$ cat src/rtl/icache_nway.sv
// Instruction cache with configurable block size, set count and 1/2-way LRU associativity.
// It also provides a synchronous flush and saturating hit/miss counters.
module icache_nway #(
    parameter int unsigned ADDR_W  = 8,
    parameter int unsigned INSTR_W = 32,
    parameter int unsigned WORDS   = 4,
    parameter int unsigned SETS    = 8,
    parameter int unsigned WAYS    = 1,
    parameter int unsigned CNT_W   = 16
) (
    input  logic                               CLK,
    input  logic                               RESET,
    input  logic                               READ,
    input  logic [ADDR_W-1:0]                  ADDRESS,
    output logic [INSTR_W-1:0]                 INSTRUCTION,
    output logic                               BUSYWAIT,
    output logic                               MEM_READ,
    output logic [ADDR_W-$clog2(WORDS)-1:0]    MEM_ADDRESS,
    input  logic [INSTR_W*WORDS-1:0]           MEM_READDATA,
    input  logic                               MEM_BUSYWAIT,
    input  logic                               FLUSH,
    input  logic                               CNT_CLR,
    output logic [CNT_W-1:0]                   HIT_COUNT,
    output logic [CNT_W-1:0]                   MISS_COUNT
);
    localparam int unsigned OFF_W = $clog2(WORDS);
    localparam int unsigned IDX_W = $clog2(SETS);
    localparam int unsigned BA_W  = ADDR_W - OFF_W;
    localparam int unsigned TAG_W = BA_W - IDX_W;
    localparam int unsigned BLK_W = INSTR_W * WORDS;

    typedef enum logic [1:0] {IDLE, MISS, FILL} state_t;

    state_t state_q, state_d;

    logic [SETS-1:0]    valid_q [2];
    logic [TAG_W-1:0]   tag_q   [2][SETS];
    logic [BLK_W-1:0]   data_q  [2][SETS];
    logic [SETS-1:0]    lru_q;
    logic [BA_W-1:0]    mem_addr_q;
    logic               victim_q;
    logic [BLK_W-1:0]   fill_q;
    logic               flush_pend_q;
    logic [CNT_W-1:0]   hit_q, miss_q;

    logic [BA_W-1:0]    blk;
    logic [IDX_W-1:0]   idx, fill_idx;
    logic [TAG_W-1:0]   tag, fill_tag;
    int unsigned        off;
    logic               hit0, hit1, hit, miss, victim_c;
    logic [BLK_W-1:0]   hit_line;
    logic [INSTR_W-1:0] word;

    assign blk      = ADDRESS[ADDR_W-1:OFF_W];
    assign idx      = blk[IDX_W-1:0];
    assign tag      = blk[BA_W-1:IDX_W];
    assign off      = 32'(ADDRESS) % WORDS;
    assign fill_idx = mem_addr_q[IDX_W-1:0];
    assign fill_tag = mem_addr_q[BA_W-1:IDX_W];

    assign hit0     = valid_q[0][idx] && (tag_q[0][idx] == tag);
    assign hit1     = (WAYS == 2) && valid_q[1][idx] && (tag_q[1][idx] == tag);
    assign hit      = READ && (hit0 || hit1);
    assign miss     = READ && !hit;
    assign hit_line = hit1 ? data_q[1][idx] : data_q[0][idx];

    // Offset word of the hitting line
    always_comb begin
        word = '0;
        for (int unsigned w = 0; w < WORDS; w++) begin
            if (w == off) word = hit_line[w*INSTR_W +: INSTR_W];
        end
    end

    // Victim: first invalid way, else the LRU way
    always_comb begin
        victim_c = 1'b0;
        if (WAYS == 2 && valid_q[0][idx]) begin
            victim_c = valid_q[1][idx] ? lru_q[idx] : 1'b1;
        end
    end

    always_ff @(posedge CLK or negedge RESET) begin
        if (!RESET) state_q <= IDLE;
        else        state_q <= state_d;
    end

    always_comb begin
        state_d = state_q;
        case (state_q)
            IDLE:    if (!FLUSH && miss) state_d = MISS;
            MISS:    if (!MEM_BUSYWAIT) state_d = FILL;
            FILL:    state_d = IDLE;
            default: state_d = IDLE;
        endcase
    end

    // Reset forces the CPU-facing outputs low without waiting for an edge
    always_comb begin
        INSTRUCTION = '0;
        BUSYWAIT    = 1'b0;
        MEM_READ    = 1'b0;
        case (state_q)
            IDLE: begin
                if (hit) INSTRUCTION = word;
                BUSYWAIT = miss;
            end
            MISS: begin
                MEM_READ = 1'b1;
                BUSYWAIT = 1'b1;
            end
            FILL:    BUSYWAIT = 1'b1;
            default: BUSYWAIT = 1'b0;
        endcase
        if (!RESET) begin
            INSTRUCTION = '0;
            BUSYWAIT    = 1'b0;
        end
    end

    always_ff @(posedge CLK or negedge RESET) begin
        if (!RESET) begin
            valid_q[0]   <= '0;
            valid_q[1]   <= '0;
            lru_q        <= '0;
            mem_addr_q   <= '0;
            victim_q     <= 1'b0;
            fill_q       <= '0;
            flush_pend_q <= 1'b0;
        end else begin
            case (state_q)
                IDLE: begin
                    if (FLUSH) begin
                        valid_q[0] <= '0;
                        valid_q[1] <= '0;
                        lru_q      <= '0;
                    end else begin
                        if (hit && WAYS == 2) lru_q[idx] <= hit0;
                        if (miss) begin
                            mem_addr_q <= blk;
                            victim_q   <= victim_c;
                        end
                    end
                end
                MISS: begin
                    if (FLUSH) flush_pend_q <= 1'b1;
                    if (!MEM_BUSYWAIT) fill_q <= MEM_READDATA;
                end
                FILL: begin
                    if (flush_pend_q || FLUSH) begin
                        valid_q[0] <= '0;
                        valid_q[1] <= '0;
                        lru_q      <= '0;
                    end else begin
                        valid_q[victim_q][fill_idx] <= 1'b1;
                        lru_q[fill_idx]             <= !victim_q;
                    end
                    flush_pend_q <= 1'b0;
                end
                default: flush_pend_q <= 1'b0;
            endcase
        end
    end

    // Line payload storage; only valid bits need reset
    always_ff @(posedge CLK) begin
        if (state_q == FILL) begin
            tag_q[victim_q][fill_idx]  <= fill_tag;
            data_q[victim_q][fill_idx] <= fill_q;
        end
    end

    always_ff @(posedge CLK or negedge RESET) begin
        if (!RESET) begin
            hit_q  <= '0;
            miss_q <= '0;
        end else if (CNT_CLR) begin
            hit_q  <= '0;
            miss_q <= '0;
        end else if (state_q == IDLE) begin
            if (hit && hit_q != '1)              hit_q  <= hit_q + CNT_W'(1);
            if (miss && !FLUSH && miss_q != '1)  miss_q <= miss_q + CNT_W'(1);
        end
    end

    assign MEM_ADDRESS = mem_addr_q;
    assign HIT_COUNT   = hit_q;
    assign MISS_COUNT  = miss_q;
endmodule
$ cat config.mk
export PLATFORM = ihp-sg13g2
export DESIGN_NAME = icache_nway
export DESIGN_NICKNAME = d
export VERILOG_FILES = /design/src/rtl/icache_nway.sv
export SDC_FILE = /design/constraint.sdc
export NUM_CORES = 1
export LEC_CHECK = 0
export ABC_AREA = 1
export BUFFER_PORTS_ARGS = -buffer_cell sg13g2_buf_4
export CORE_MARGIN = 24
export CORE_UTILIZATION = 50
export CTS_CLUSTER_SIZE = 4
export DETAILED_ROUTE_END_ITERATION = 10
export PLACE_DENSITY = 0.69
export RECOVER_POWER = 25
export SYNTH_ARGS = -nofsm -noshare
export SYNTH_HDL_FRONTEND = slang
export SYNTH_SLANG_ARGS = --single-unit
$ cat constraint.sdc
create_clock -name CLK -period 4.23 [get_ports CLK]
set_clock_uncertainty 0.15 [all_clocks]
set_input_delay 0 -clock CLK [delete_from_list [all_inputs] [get_ports CLK]]
set_output_delay 0 -clock CLK [all_outputs]
set_load 0.01 [all_outputs]
Word-level counts from Yosys, hierarchy flattened

Memory sizes are Yosys's and may differ from the RTL's.
Index checks and enable logic that the tools add are counted.

Reductions and logical operators: 25
Equality and inequality tests: 12
Bitwise operators: 6
Magnitude comparators: 6
Add/subtract/negate cells: 2
Multiplexer cells: 41

Operators by type and width:

| kind                                               | count |
|---|---|
| two-way mux 1024 bit                               | 1 |
| binary-select mux 128 bit (select 3 bit)           | 1 |
| demux 128 bit (select 3 bit)                       | 1 |
| two-way mux 128 bit                                | 3 |
| two-way mux 32 bit                                 | 7 |
| two-way mux 16 bit                                 | 8 |
| adder 16 x 1 -> 16 bit, second input constant      | 2 |
| zero test 32 bit                                   | 1 |
| != test 16 bit, second input constant              | 2 |
| case mux 16 bit (2 select lines)                   | 1 |
| two-way mux 24 bit                                 | 1 |
| bitwise OR 16 bit                                  | 1 |
| AND reduction 2 bit                                | 6 |
| binary-select mux 3 bit (select 3 bit)             | 1 |
| demux 3 bit (select 3 bit)                         | 1 |
| two-way mux 3 bit                                  | 3 |
| >= comparator 4 bit, second input constant         | 2 |
| logical AND 1 bit                                  | 8 |
| < comparator 3 x 4 -> 1 bit, second input constant | 2 |
| NOT 3 -> 4 bit                                     | 2 |
| nonzero test 2 bit                                 | 4 |
| two-way mux 1 bit                                  | 6 |
| != test 2 bit, second input constant               | 3 |
| == test 2 bit, first input constant                | 2 |
| 18 further kinds                                   | 23 |

Bits in writable memories: 2096
Output and inout port bits: 72
Word-level logic and storage cells: 102
Memories: 2
Register bits: 185
Input bits: 142

Memory list:

| memory | words | bits a word | rd ports | clocked after memory_dff | wr ports | RTL line | RTL |
|---|---|---|---|---|---|---|---|
| data_q | 2     | 1024        | 1        | 0                        | 1        | 38       | `logic [BLK_W-1:0] data_q [2][SETS];` |
| tag_q  | 2     | 24          | 1        | 0                        | 1        | 37       | `logic [TAG_W-1:0] tag_q [2][SETS];` |

Logic depth before layout (Yosys ltp)

Gate-level depths: netlist of run 1.

Word-level depth: 14
Mapped depth: 20
Gate-level depth less buffers: 15

Worst setup path after synthesis of run 1

Ideal clock, no wire load.

Kind: flip-flop to flip-flop
From: reg miss_q[0], in the netlist MISS_COUNT[0]
To: reg miss_q[14], in the netlist MISS_COUNT[14]
Slack: 2383 ps
Required time: 3962 ps
Clock period less this slack: 1847 ps
Arrival time: 1579 ps
Library setup time: 118 ps
Buffers on the path: 5
Stages on the path, launching flop included: 17
Cells stage by stage: dfrbpq_1 > buf_8 > nand2_2 > nor3_2 > nand4_1 > buf_4 > nor3_2 > nand4_1 > buf_4 > nor3_2 > nand3_1 > nand2_2 > buf_8 > nand2_2 > buf_8 > nand2_2 > nand2_2

Cells in the longest elaborated chain, start to end: 4
Elaborated cells on any way between the ends: 8
Those cells by class: 1 x add/sub; 1 x eq/ne; 3 x mux; 3 x reduce/logical

RTL lines:

| element                                                   | RTL line | RTL |
|---|---|---|
| from (decl)                                               | 44       | `logic [CNT_W-1:0] hit_q, miss_q;` |
| from (signal assigned)                                    | 182      | `if (miss && !FLUSH && miss_q != '1) miss_q <= miss_q + CNT_W'(1);` |
| adder 16 x 1 -> 16 bit or != test 16 bit (tied branches)  | 182      |  |
| two-way mux 16 bit or logical AND 1 bit (tied branches)   | 182      |  |
| two-way mux 16 bit or nonzero test 2 bit (tied branches)  | n/a      |  |
| two-way mux 16 bit or AND reduction 2 bit (tied branches) | n/a      |  |

Several ways; a longest one is shown, not always the timed one. The select of a mux whose other input is x is not followed.
A chain may end at the register's enable or synchronous reset.

Worst setup path in the final report of run 1

From: in ADDRESS[4]
To: out INSTRUCTION[2]

Cells in the longest elaborated chain, start to end: 11
Elaborated cells on any way between the ends: 19
Those cells by class: 1 x eq/ne; 15 x mux; 1 x bitwise; 2 x reduce/logical

RTL lines:

| element                                                 | RTL line | RTL |
|---|---|---|
| from (decl)                                             | 14       | `input logic [ADDR_W-1:0] ADDRESS,` |
| NOT 3 -> 4 bit (not written as such)                    | 61, 65   |  |
| binary-select mux 128 bit (select 3 bit)                | 65       | `assign hit_line = hit1 ? data_q[1][idx] : data_q[0][idx];` |
| two-way mux 128 bit (not written as such) (2 in series) | 65       |  |
| two-way mux 32 bit (4 in series)                        | 71       | `if (w == off) word = hit_line[w*INSTR_W +: INSTR_W];` |
| two-way mux 32 bit *                                    | 105      | `if (hit) INSTRUCTION = word;` |
| two-way mux 32 bit *                                    | 103      | `case (state_q)` |
| two-way mux 32 bit *                                    | 115      | `if (!RESET) begin` |
| to (decl)                                               | 15       | `output logic [INSTR_W-1:0] INSTRUCTION,` |

Mark *: on every way between the ends. The rest lies on a longest branch, timed or not. The select of a mux whose other input is x is not followed.

==> results of run 1 <==
[cells in the mapped netlist]
cell type / count / share of area
xor2_1: 1 / 0.00014
and3_1: 1 / 0.00012
nor3_2: 6 / 0.00095
a21oi_1: 447 / 0.039
and2_1: 5 / 0.00044
nor2b_1: 3 / 0.00026
inv_2: 2 / 0.00014
dfrbpq_1: 1225 / 0.58
buf_1: 482 / 0.034
nor4_1: 2 / 0.00021
nand2_1: 1189 / 0.084
nor2_1: 335 / 0.024
mux2_1: 128 / 0.023
nor3_1: 25 / 0.0022
a22oi_1: 150 / 0.016
buf_8: 6 / 0.0014
inv_1: 449 / 0.024
nand2_2: 25 / 0.0026
nand3_1: 46 / 0.0041
a21o_1: 1 / 0.00012
buf_2: 21 / 0.0019
o21ai_1: 1668 / 0.15
xnor2_1: 7 / 0.00099
nand4_1: 13 / 0.0014
or2_1: 1 / 0.000088
tiehi: 1 / 0.000071
buf_4: 9 / 0.0013
nand2b_1: 100 / 0.0088
[routing by layer]
| metal | up-vias | track usage | part of all wire |
|---|---|---|---|
| Metal1 | 25536 | - | - |
| Metal3 | 1415 | 0.199 | 0.45 |
| Metal5 | - | 0.00171 | 0.0043 |
| Metal2 | 23308 | 0.290 | 0.51 |
| Metal4 | 26 | 0.00160 | 0.038 |
[path summary, 6_finish.rpt]
check	startpoint	endpoint	slack, ns	cells after the start
setup / recovery	ADDRESS[4]	INSTRUCTION[2]	0.68	18
hold / removal	MEM_READDATA[64]	fill_q[64]	0.1	4
setup reg to reg	state_q[0]	fill_q[59]	1.59	8
hold reg to reg	fill_q[104]	data_q[0][616]	0.13	2
max in group asynchronous	RESET	fill_q[82]	2.35	7
min in group asynchronous	RESET	MISS_COUNT[5]	0.33	3
[kinds of logic after synthesis]
kind of cell | Yosys count | share of synthesized area
compound gates | 2266 | 0.202
xor+xnor | 8 | 0.00113
buf+inv | 969 | 0.0624
flops | 1225 | 0.583
mux | 128 | 0.0226
other cells | 1 | 0.0000705
simple gates | 1751 | 0.129
[cell type report]
cell class	instances	share of cell area
multi-input combinational	4153	0.265
clock buffer	401	0.132
clock inverter	2	0.0000922
inverter	451	0.0179
tie	1048	0.0552
sequential	1225	0.436
timing repair buffer	1242	0.0939
[metrics by stage]
| step | area [um^2] | hold WS (ns) | setup WS [ns] | total power (W) |
|---|---|---|---|---|
| floorplan | 111000 | -0.0791 | 2.38 | 0.0267 |
| global placement | 115000 | 0.0146 | 1.25 | 0.0285 |
| detailed placement | 115000 | 0.0172 | 1.12 | 0.0288 |
| CTS | 138000 | 0.0120 | 0.734 | 0.0476 |
| global route | 138000 | 0.0518 | 0.492 | 0.0493 |
| finish | 138000 | 0.0970 | 0.682 | 0.0477 |
[critical path: stages]
cell and delay [ns]:
dlygate4sd3_1 0.35, buf_4 0.10, buf_1 0.16, buf_1 0.24, buf_1 0.23, buf_1 0.24
buf_1 0.21, buf_1 0.19, buf_1 0.17, buf_1 0.19, buf_1 0.22, buf_1 0.21
mux2_1 0.20, a22oi_1 0.08, o21ai_1 0.08, a22oi_1 0.21, a21oi_1 0.18, buf_4 0.12
[sequential cells by signal, summed over array words and instances (netlist names)]
signal and flops:
HIT_COUNT 16, data_q 1024, flush_pend_q 1, MEM_ADDRESS 6, fill_q 128, state_q 2
valid_q 8, MISS_COUNT 16, tag_q 24
[report_power, final]
part,total [W],switching [W],internal (W)
combinational,0.00584,0.00364,0.00220
clock,0.0186,0.00490,0.0137
sequential,0.0232,0.00142,0.0218
total,0.0477,0.00996,0.0377
==> impl_metrics.env, run 1 <==
export IMPL_cp_arrival_ns=3.40
export IMPL_path_class="in -> out"
export IMPL_post_cts_setup_buffer_count=0
export IMPL_die_area_um2=252000
export IMPL_synth_area_per_cell_um2=16.2
export IMPL_grt_use_total=0.121
export IMPL_regArea_um2=60000
export IMPL_cts_tree="built"
export IMPL_start_util=0.505
export IMPL_syn_inst=6348
export IMPL_maxSlewHeadroom=0.556
export IMPL_dp_cells=7840
export IMPL_grt_max_degree=17
export IMPL_wl_metal4_mm=9.14
export IMPL_power_density_nw_per_um2=346
export IMPL_period_needed_ns=3.55
export IMPL_final_net_count=8651
export IMPL_violations="fanout limit"
export IMPL_vdd_ir_drop_max_mv=23.0
export IMPL_root_buffer="buf_16"
export IMPL_setup_violations=0
export IMPL_dieWidth_um=502
export IMPL_core_area_um2=204000
export IMPL_die_height_um=502
export IMPL_wl_metal3_mm=108
export IMPL_worstMarginPinSlew_ns=1.11
export IMPL_leakage_nw=5270
export IMPL_period_share=0.839
export IMPL_final_cell_mix="o21ai_1 (1,668), dfrbpq_1 (1,225), nand2_1 (1,189)"
export IMPL_hold_buffers=279
export IMPL_wire_per_inst_um=28.2
export IMPL_cp_max_fo=8
export IMPL_startpoint_type="input port"
export IMPL_cts_resized=0
export IMPL_yosysWarnings=1
export IMPL_drv_fanout=1
export IMPL_clk_latency_ns=0.43
export IMPL_clk_pin_slew_ns=0.02
export IMPL_cts_sinks=1225
export IMPL_metal2Wirelength_mm=122
export IMPL_clock_path_buffers=4
export IMPL_antenna_found_initial=1
export IMPL_fp_row_count=119
export IMPL_dp_hpwl_mm=177
export IMPL_place_congestion=0.528
export IMPL_maxCapViolCount=0
export IMPL_grt_ovfl_total=0
export IMPL_taps=0
export IMPL_numCtsBuffers=388
export IMPL_postRouteAntennaNets=0
export IMPL_grt_pass1_vias=50347
export IMPL_nFillCells=9364
export IMPL_final_common_cell="o21ai_1"
export IMPL_synth_distinct_cells=28
export IMPL_hold_viol_final=0
export IMPL_yosys_register_bits=1225
export IMPL_via_count=50285
export IMPL_area_delta_synth_final_pct=33.8
export IMPL_io_pins=214
export IMPL_firstDrtPassIters=5
export IMPL_grt_pass1_wl_mm=364
export IMPL_slew_viol_final=0
export IMPL_n_antenna_cell=0
export IMPL_synth_seq_area_share=0.583
export IMPL_layoutNonFillerInstCount=8522
export IMPL_h_tree_depth=6
export IMPL_multiInputGateArea_um2=36500
export IMPL_drt_initial_drc_count=3023
export IMPL_finalSetupTns_ns=0
export IMPL_endpoint_kind="output pin"
export IMPL_fmax_mhz=282
export IMPL_status="finished with violations"
export IMPL_rsz0062_at_grt="false"
export IMPL_post_route_util=0.675
export IMPL_io_buffer_count=213
export IMPL_drive_above_1_share=0.0720
export IMPL_drc_errors=0
export IMPL_hp_class="in -> reg"
export IMPL_crit_required_ns=4.08
export IMPL_via_per_inst=5.90
export IMPL_wirelength_mm=240
export IMPL_synthesis_area_um2=103000
No activity file was read; power rests on OpenSTA's default activity.
==> run 2, diff against run 1 <==
--- a/config.mk
+++ b/config.mk
@@ -11,7 +11,7 @@
 export CORE_UTILIZATION = 50
 export CTS_CLUSTER_SIZE = 4
 export DETAILED_ROUTE_END_ITERATION = 10
-export PLACE_DENSITY = 0.69
+export PLACE_DENSITY = 0.72
 export RECOVER_POWER = 25
 export SYNTH_ARGS = -nofsm -noshare
 export SYNTH_HDL_FRONTEND = slang
==> constraint.sdc (replaced) <==
create_clock -name CLK -period 3.16 [get_ports CLK]
set_clock_uncertainty 0.15 [all_clocks]
set_input_delay 0 -clock CLK [delete_from_list [all_inputs] [get_ports CLK]]
set_output_delay 0 -clock CLK [all_outputs]
set_load 0.01 [all_outputs]
==> impl_metrics.env, run 2 (synthesis results as in run 1) <==
export IMPL_dieWidth_um=502
export IMPL_n_antenna_cell=0
export IMPL_r2r_start="tag_q[0][10]"
export IMPL_clk_pin_slew_ns=0.02
export IMPL_critPathBufInv=10
export IMPL_worstMarginPinSlew_ns=0.716
export IMPL_clock_path_buffers=4
export IMPL_slew_viol_final=0
export IMPL_cts_sinks=1225
export IMPL_die_height_um=502
export IMPL_area_delta_synth_final_pct=34.6
export IMPL_crit_path_frequent_cell="buf_1"
export IMPL_fmax_mhz=335
export IMPL_grt_use_total=0.123
export IMPL_rr_endpoint="MEM_ADDRESS[2]"
export IMPL_place_congestion=0.540
export IMPL_metal2Wirelength_mm=124
export IMPL_wirelength_mm=245
export IMPL_taps=0
export IMPL_grt_max_degree=17
export IMPL_grt_pass1_wl_mm=368
export IMPL_reg2reg_slack_ns=0.36
export IMPL_core_area_um2=204000
export IMPL_vdd_ir_drop_max_mv=20.5
export IMPL_top_register="data_q"
export IMPL_finalSetupTns_ns=0
export IMPL_wire_per_inst_um=28.6
export IMPL_start_util=0.505
export IMPL_power_density_nw_per_um2=463
export IMPL_largest_reg_flops=1024
export IMPL_setup_violations=0
export IMPL_reg_largest_list="data_q: 1024 flops, fill_q: 128 flops, tag_q: 24 flops"
export IMPL_fp_row_count=119
export IMPL_path_class="in -> out"
export IMPL_antenna_found_initial=0
export IMPL_cp_arrival_ns=2.84
export IMPL_cts_tree="built"
export IMPL_cp_max_fo=8
export IMPL_startpoint="ADDRESS[2]"
export IMPL_holdPathStages=4
export IMPL_drc_errors=0
export IMPL_path_cells="dlygate4sd3_1 -> buf_4 -> inv_1 -> buf_1 -> buf_4 -> buf_1 -> buf_1 -> buf_1 -> buf_1 -> o21ai_1 -> o21ai_1 -> nand2_1 -> o21ai_1 -> a22oi_1 -> a21oi_1 -> buf_4"
export IMPL_startpoint_type="input port"
export IMPL_cpLargestDelayFamily="buffers and inverters"
export IMPL_wl_metal3_mm=109
export IMPL_critPathMaxStageDelay_ns=0.37
export IMPL_final_cell_mix="o21ai_1 (1,668), dfrbpq_1 (1,225), nand2_1 (1,188)"
export IMPL_grt_ovfl_total=0
export IMPL_post_cts_setup_buffer_count=0
export IMPL_root_buffer="buf_16"
export IMPL_firstDrtPassIters=5
export IMPL_reg2regPathDepth=16
export IMPL_period_share=0.945
export IMPL_drt_initial_drc_count=3536
export IMPL_layoutNonFillerInstCount=8582
export IMPL_drv_fanout=1
export IMPL_period_needed_ns=2.99
export IMPL_status="finished with violations"
export IMPL_rsz0062_at_grt="false"
export IMPL_leakage_nw=5260
export IMPL_io_buffer_count=213
export IMPL_hp_class="in -> reg"
export IMPL_postRouteAntennaNets=0
export IMPL_h_tree_depth=6
export IMPL_die_area_um2=252000
export IMPL_dp_cells=7871
export IMPL_drive_above_1_share=0.0750
export IMPL_cp_depth=16
export IMPL_dp_hpwl_mm=178
export IMPL_crit_required_ns=3.01
export IMPL_hold_viol_final=0
export IMPL_maxCapViolCount=0
export IMPL_maxSlewHeadroom=0.715
export IMPL_grt_pass1_vias=50467
export IMPL_cpMaxStageDelayCell="a21oi_1"
export IMPL_via_per_inst=5.96
export IMPL_io_pins=214
export IMPL_via_count=51127
export IMPL_violations="fanout limit"
export IMPL_endpoint="INSTRUCTION[25]"
export IMPL_final_common_cell="o21ai_1"
export IMPL_clk_latency_ns=0.43
export IMPL_final_net_count=8711
export IMPL_wl_metal4_mm=11.1
export IMPL_numCtsBuffers=388
export IMPL_endpoint_kind="output pin"
==> run 2: cell count changes in the layout (fill, tap and decap cells not counted), sizes merged <==
cell	previous run	this run
dlygate4sd3	279	308
buf	1353	1384
==> run 2: report_power, final <==
part | switching [W] | internal [W]
Clock | 0.00657 | 0.0184
Combinational | 0.00503 | 0.00302
Sequential | 0.00194 | 0.0292
==> run 2: cell type report <==
cell class,instances,area [um^2]
clock inverters,2,12.7
flip-flops and latches,1225,60000
repair buffers,1302,13700
fillers,9184,65500
inverters,451,2460
tie cells,1048,7610
multi-input cells,4153,36500
clock buffers,401,18200
==> run 2: what timing repair did <==
action                                  CTS  global route
endpoints found under the setup margin    0            18
endpoints found under the hold margin   202             0
resized for setup                         0             4
hold buffers                            308             0
==> run 2: stage by stage <==
stage                util  hold slack (ns)  total power, W  setup slack, ns  cell area [um^2]
detailed placement  0.566           0.0161          0.0387            0.371            116000
CTS                 0.680          0.00806          0.0640            0.120            139000
global route        0.679           0.0278          0.0662           0.0315            139000
global placement    0.566           0.0139          0.0382            0.401            116000
finish              0.679            0.103          0.0641            0.175            139000
floorplan               -          -0.0791          0.0357             1.31            111000
==> run 2: how the worst min path moves through the flow <==
| stage | startpoint | to | slack [ns] |
|---|---|---|---|
| after detailed placement | MEM_READDATA[94] | fill_q[94] | 0.02 |
| final | MEM_READDATA[63] | fill_q[63] | 0.10 |
| after floorplan | RESET | BUSYWAIT | -0.08 |
| after global routing | MEM_READDATA[63] | fill_q[63] | 0.03 |
| after CTS | MEM_READDATA[63] | fill_q[63] | 0.008 |
| after global placement | MEM_READDATA[93] | fill_q[93] | 0.01 |
==> run 2: routing by layer <==
metal	part of all wire	GRT usage
Metal2	0.51	0.298
Metal3	0.45	0.199
Metal4	0.045	0.00299
Metal5	0.0020	0.000591
==> run 2: worst reg2reg max path: cells and delay by family (launching register included) <==
| family | cells | stage delay [ns] |
|---|---|---|
| buffers and inverters | 4 | 1.21 |
| and+or+nand+nor | 9 | 0.96 |
| DFF | 1 | 0.17 |
| xor gates and xnor gates | 1 | 0.09 |
| AOI/OAI and AO/OA | 2 | 0.10 |
==> run 3, diff against run 2 <==
--- a/config.mk
+++ b/config.mk
@@ -13,6 +13,7 @@
 export DETAILED_ROUTE_END_ITERATION = 10
 export PLACE_DENSITY = 0.72
 export RECOVER_POWER = 25
+export REMOVE_ABC_BUFFERS = 1
 export SYNTH_ARGS = -nofsm -noshare
 export SYNTH_HDL_FRONTEND = slang
 export SYNTH_SLANG_ARGS = --single-unit
==> impl_metrics.env, run 3 (synthesis results as in run 1) <==
export IMPL_grt_max_degree=17
export IMPL_vdd_ir_drop_max_mv=23.6
export IMPL_maxSlewHeadroom=0.765
export IMPL_regArea_um2=60000
export IMPL_postRouteAntennaNets=0
export IMPL_hp_class="in -> reg"
export IMPL_cpMaxStageDelayCell="dlygate4sd3_1"
export IMPL_layoutNonFillerInstCount=8578
export IMPL_crit_required_ns=3.01
export IMPL_preCtsSetupSlack_ns=-0.0115
export IMPL_seqPwrFrac=0.488
export IMPL_final_cell_mix="o21ai_1 (1,668), dfrbpq_1 (1,225), nand2_1 (1,188)"
export IMPL_maxCapViolCount=0
export IMPL_io_buffer_count=213
export IMPL_cp_max_fo=8
export IMPL_violations="fanout limit"
export IMPL_dp_cells=7859
export IMPL_die_area_um2=252000
export IMPL_grt_pass1_vias=50534
export IMPL_slew_viol_final=0
export IMPL_cp_arrival_ns=2.76
export IMPL_post_route_util=0.679
export IMPL_firstDrtPassIters=5
export IMPL_endpoint_kind="output pin"
export IMPL_nFillCells=9148
export IMPL_power_internal_w=0.0506
export IMPL_period_needed_ns=2.91
export IMPL_rsz0062_at_grt="false"
export IMPL_final_common_cell="o21ai_1"
export IMPL_n_antenna_cell=0
export IMPL_taps=0
export IMPL_cpLargestDelayFamily="buffers and inverters"
export IMPL_start_util=0.505
export IMPL_area_delta_synth_final_pct=34.5
export IMPL_top_register="data_q"
export IMPL_startpoint_type="input port"
export IMPL_drv_fanout=1
export IMPL_setup_violations=0
export IMPL_clock_path_buffers=4
export IMPL_die_height_um=502
export IMPL_drive_above_1_share=0.0740
export IMPL_leakage_nw=5270
export IMPL_worstMarginPinSlew_ns=0.589
export IMPL_io_pins=214
export IMPL_finalSetupTns_ns=0
export IMPL_crit_path_frequent_cell="buf_1"
export IMPL_critPathMaxStageDelay_ns=0.36
export IMPL_drt_initial_drc_count=3093
export IMPL_via_count=51092
export IMPL_fmax_mhz=344
export IMPL_via_per_inst=5.96
export IMPL_power_density_nw_per_um2=461
export IMPL_clk_latency_ns=0.43
export IMPL_path_cells="dlygate4sd3_1 -> buf_4 -> inv_1 -> buf_1 -> buf_1 -> buf_1 -> buf_1 -> buf_1 -> buf_1 -> buf_1 -> o21ai_1 -> o21ai_1 -> mux2_1 -> a22oi_1 -> a21oi_1 -> buf_4"
export IMPL_hold_viol_final=0
export IMPL_grt_ovfl_total=0
export IMPL_core_area_um2=204000
export IMPL_swShare=0.207
export IMPL_fp_row_count=119
export IMPL_place_congestion=0.514
export IMPL_reg_largest_list="data_q: 1024 flops, fill_q: 128 flops, tag_q: 24 flops"
export IMPL_wirelength_mm=238
export IMPL_clk_pin_slew_ns=0.02
export IMPL_multiInputGateArea_um2=36500
export IMPL_clock_power_share=0.391
export IMPL_status="finished with violations"
export IMPL_numCtsBuffers=388
export IMPL_fin_ws_ns=0.252
export IMPL_grt_pass1_wl_mm=363
export IMPL_cts_tree="built"
export IMPL_drc_errors=0
export IMPL_final_net_count=8707
export IMPL_dieWidth_um=502
export IMPL_hold_ws_ns=0.0591
export IMPL_antenna_found_initial=1
export IMPL_netSwitchingPower_w=0.0132
export IMPL_period_share=0.920
export IMPL_critPathBufInv=11
export IMPL_wire_per_inst_um=27.8
export IMPL_h_tree_depth=6
export IMPL_grt_use_total=0.119
export IMPL_cts_sinks=1225
export IMPL_dp_hpwl_mm=169
export IMPL_path_class="in -> out"
export IMPL_largest_reg_flops=1024
export IMPL_root_buffer="buf_16"
export IMPL_power_share_combinational=0.121
run 3: changes by cell type in the layout (fill, tap and decap cells not counted):
cell | previous run | this run
buf_2 | 26 | 20
buf_4 | 178 | 179
buf_8 | 4 | 0
dlygate4sd2_1 | 11 | 10
dlygate4sd3_1 | 308 | 314
run 3: worst paths after layout:
kind / from / cells after the start / slack (ns) / end
worst max-delay path: ADDRESS[3] / 16 / 0.25 / INSTRUCTION[23]
worst min-delay path: MEM_READDATA[30] / 4 / 0.06 / fill_q[30]
worst max register to register: HIT_COUNT[0] / 12 / 0.64 / HIT_COUNT[4]
worst min register to register: fill_q[97] / 2 / 0.13 / data_q[0][609]
max in group asynchronous: RESET / 6 / 1.45 / fill_q[3]
min in group asynchronous: RESET / 3 / 0.36 / fill_q[107]
run 3: worst min-delay path, stage by stage:
cell and delay [ns]:
dlygate4sd3_1 0.37, buf_4 0.08, nand2_1 0.08, o21ai_1 0.05
run 3: per-stage QoR:
step                      area (um^2)  power [W]
after floorplan                107000     0.0362
after global placement         115000     0.0378
after detailed placement       115000     0.0383
after CTS                      139000     0.0637
after global routing           138000     0.0658
final                          138000     0.0638
run 3: power groups by stage:
| stage | sequential (W) | combinational (W) | clock (W) |
|---|---|---|---|
| CTS | 0.0311 | 0.00761 | 0.0249 |
| finish | 0.0311 | 0.00774 | 0.0250 |
| global route | 0.0315 | 0.00869 | 0.0256 |
| global placement | 0.0310 | 0.00682 | 0 |
| detailed placement | 0.0312 | 0.00713 | 0 |
| floorplan | 0.0306 | 0.00561 | 0 |
run 3: layout make-up:
cell class,count,share of cell area
clock buffers,401,0.131
multi-input cells,4153,0.264
flip-flops and latches,1225,0.433
clock inverters,2,0.0000917
tie cells,1048,0.0549
repair buffers,1298,0.0988
inverters,451,0.0178
run 3: what timing repair did:
item / 4_1_cts / 5_1_grt
setup buffers: 0 / 2
pin swaps: 1 / 1
resized for setup: 1 / 0
hold buffers: 314 / 0
endpoints found under the setup margin: 16 / 17
endpoints found under the hold margin: 194 / 0
run 3: per-layer routing:
| metal | share of wire | up-vias | wire length [um] | global-route usage |
|---|---|---|---|---|
| Metal1 | - | 25659 | - | - |
| Metal2 | 0.52 | 23849 | 124000 | 0.294 |
| Metal3 | 0.44 | 1570 | 105000 | 0.191 |
| Metal4 | 0.040 | 14 | 9600 | 0.00138 |
| Metal5 | 0.00019 | - | 45 | 0 |
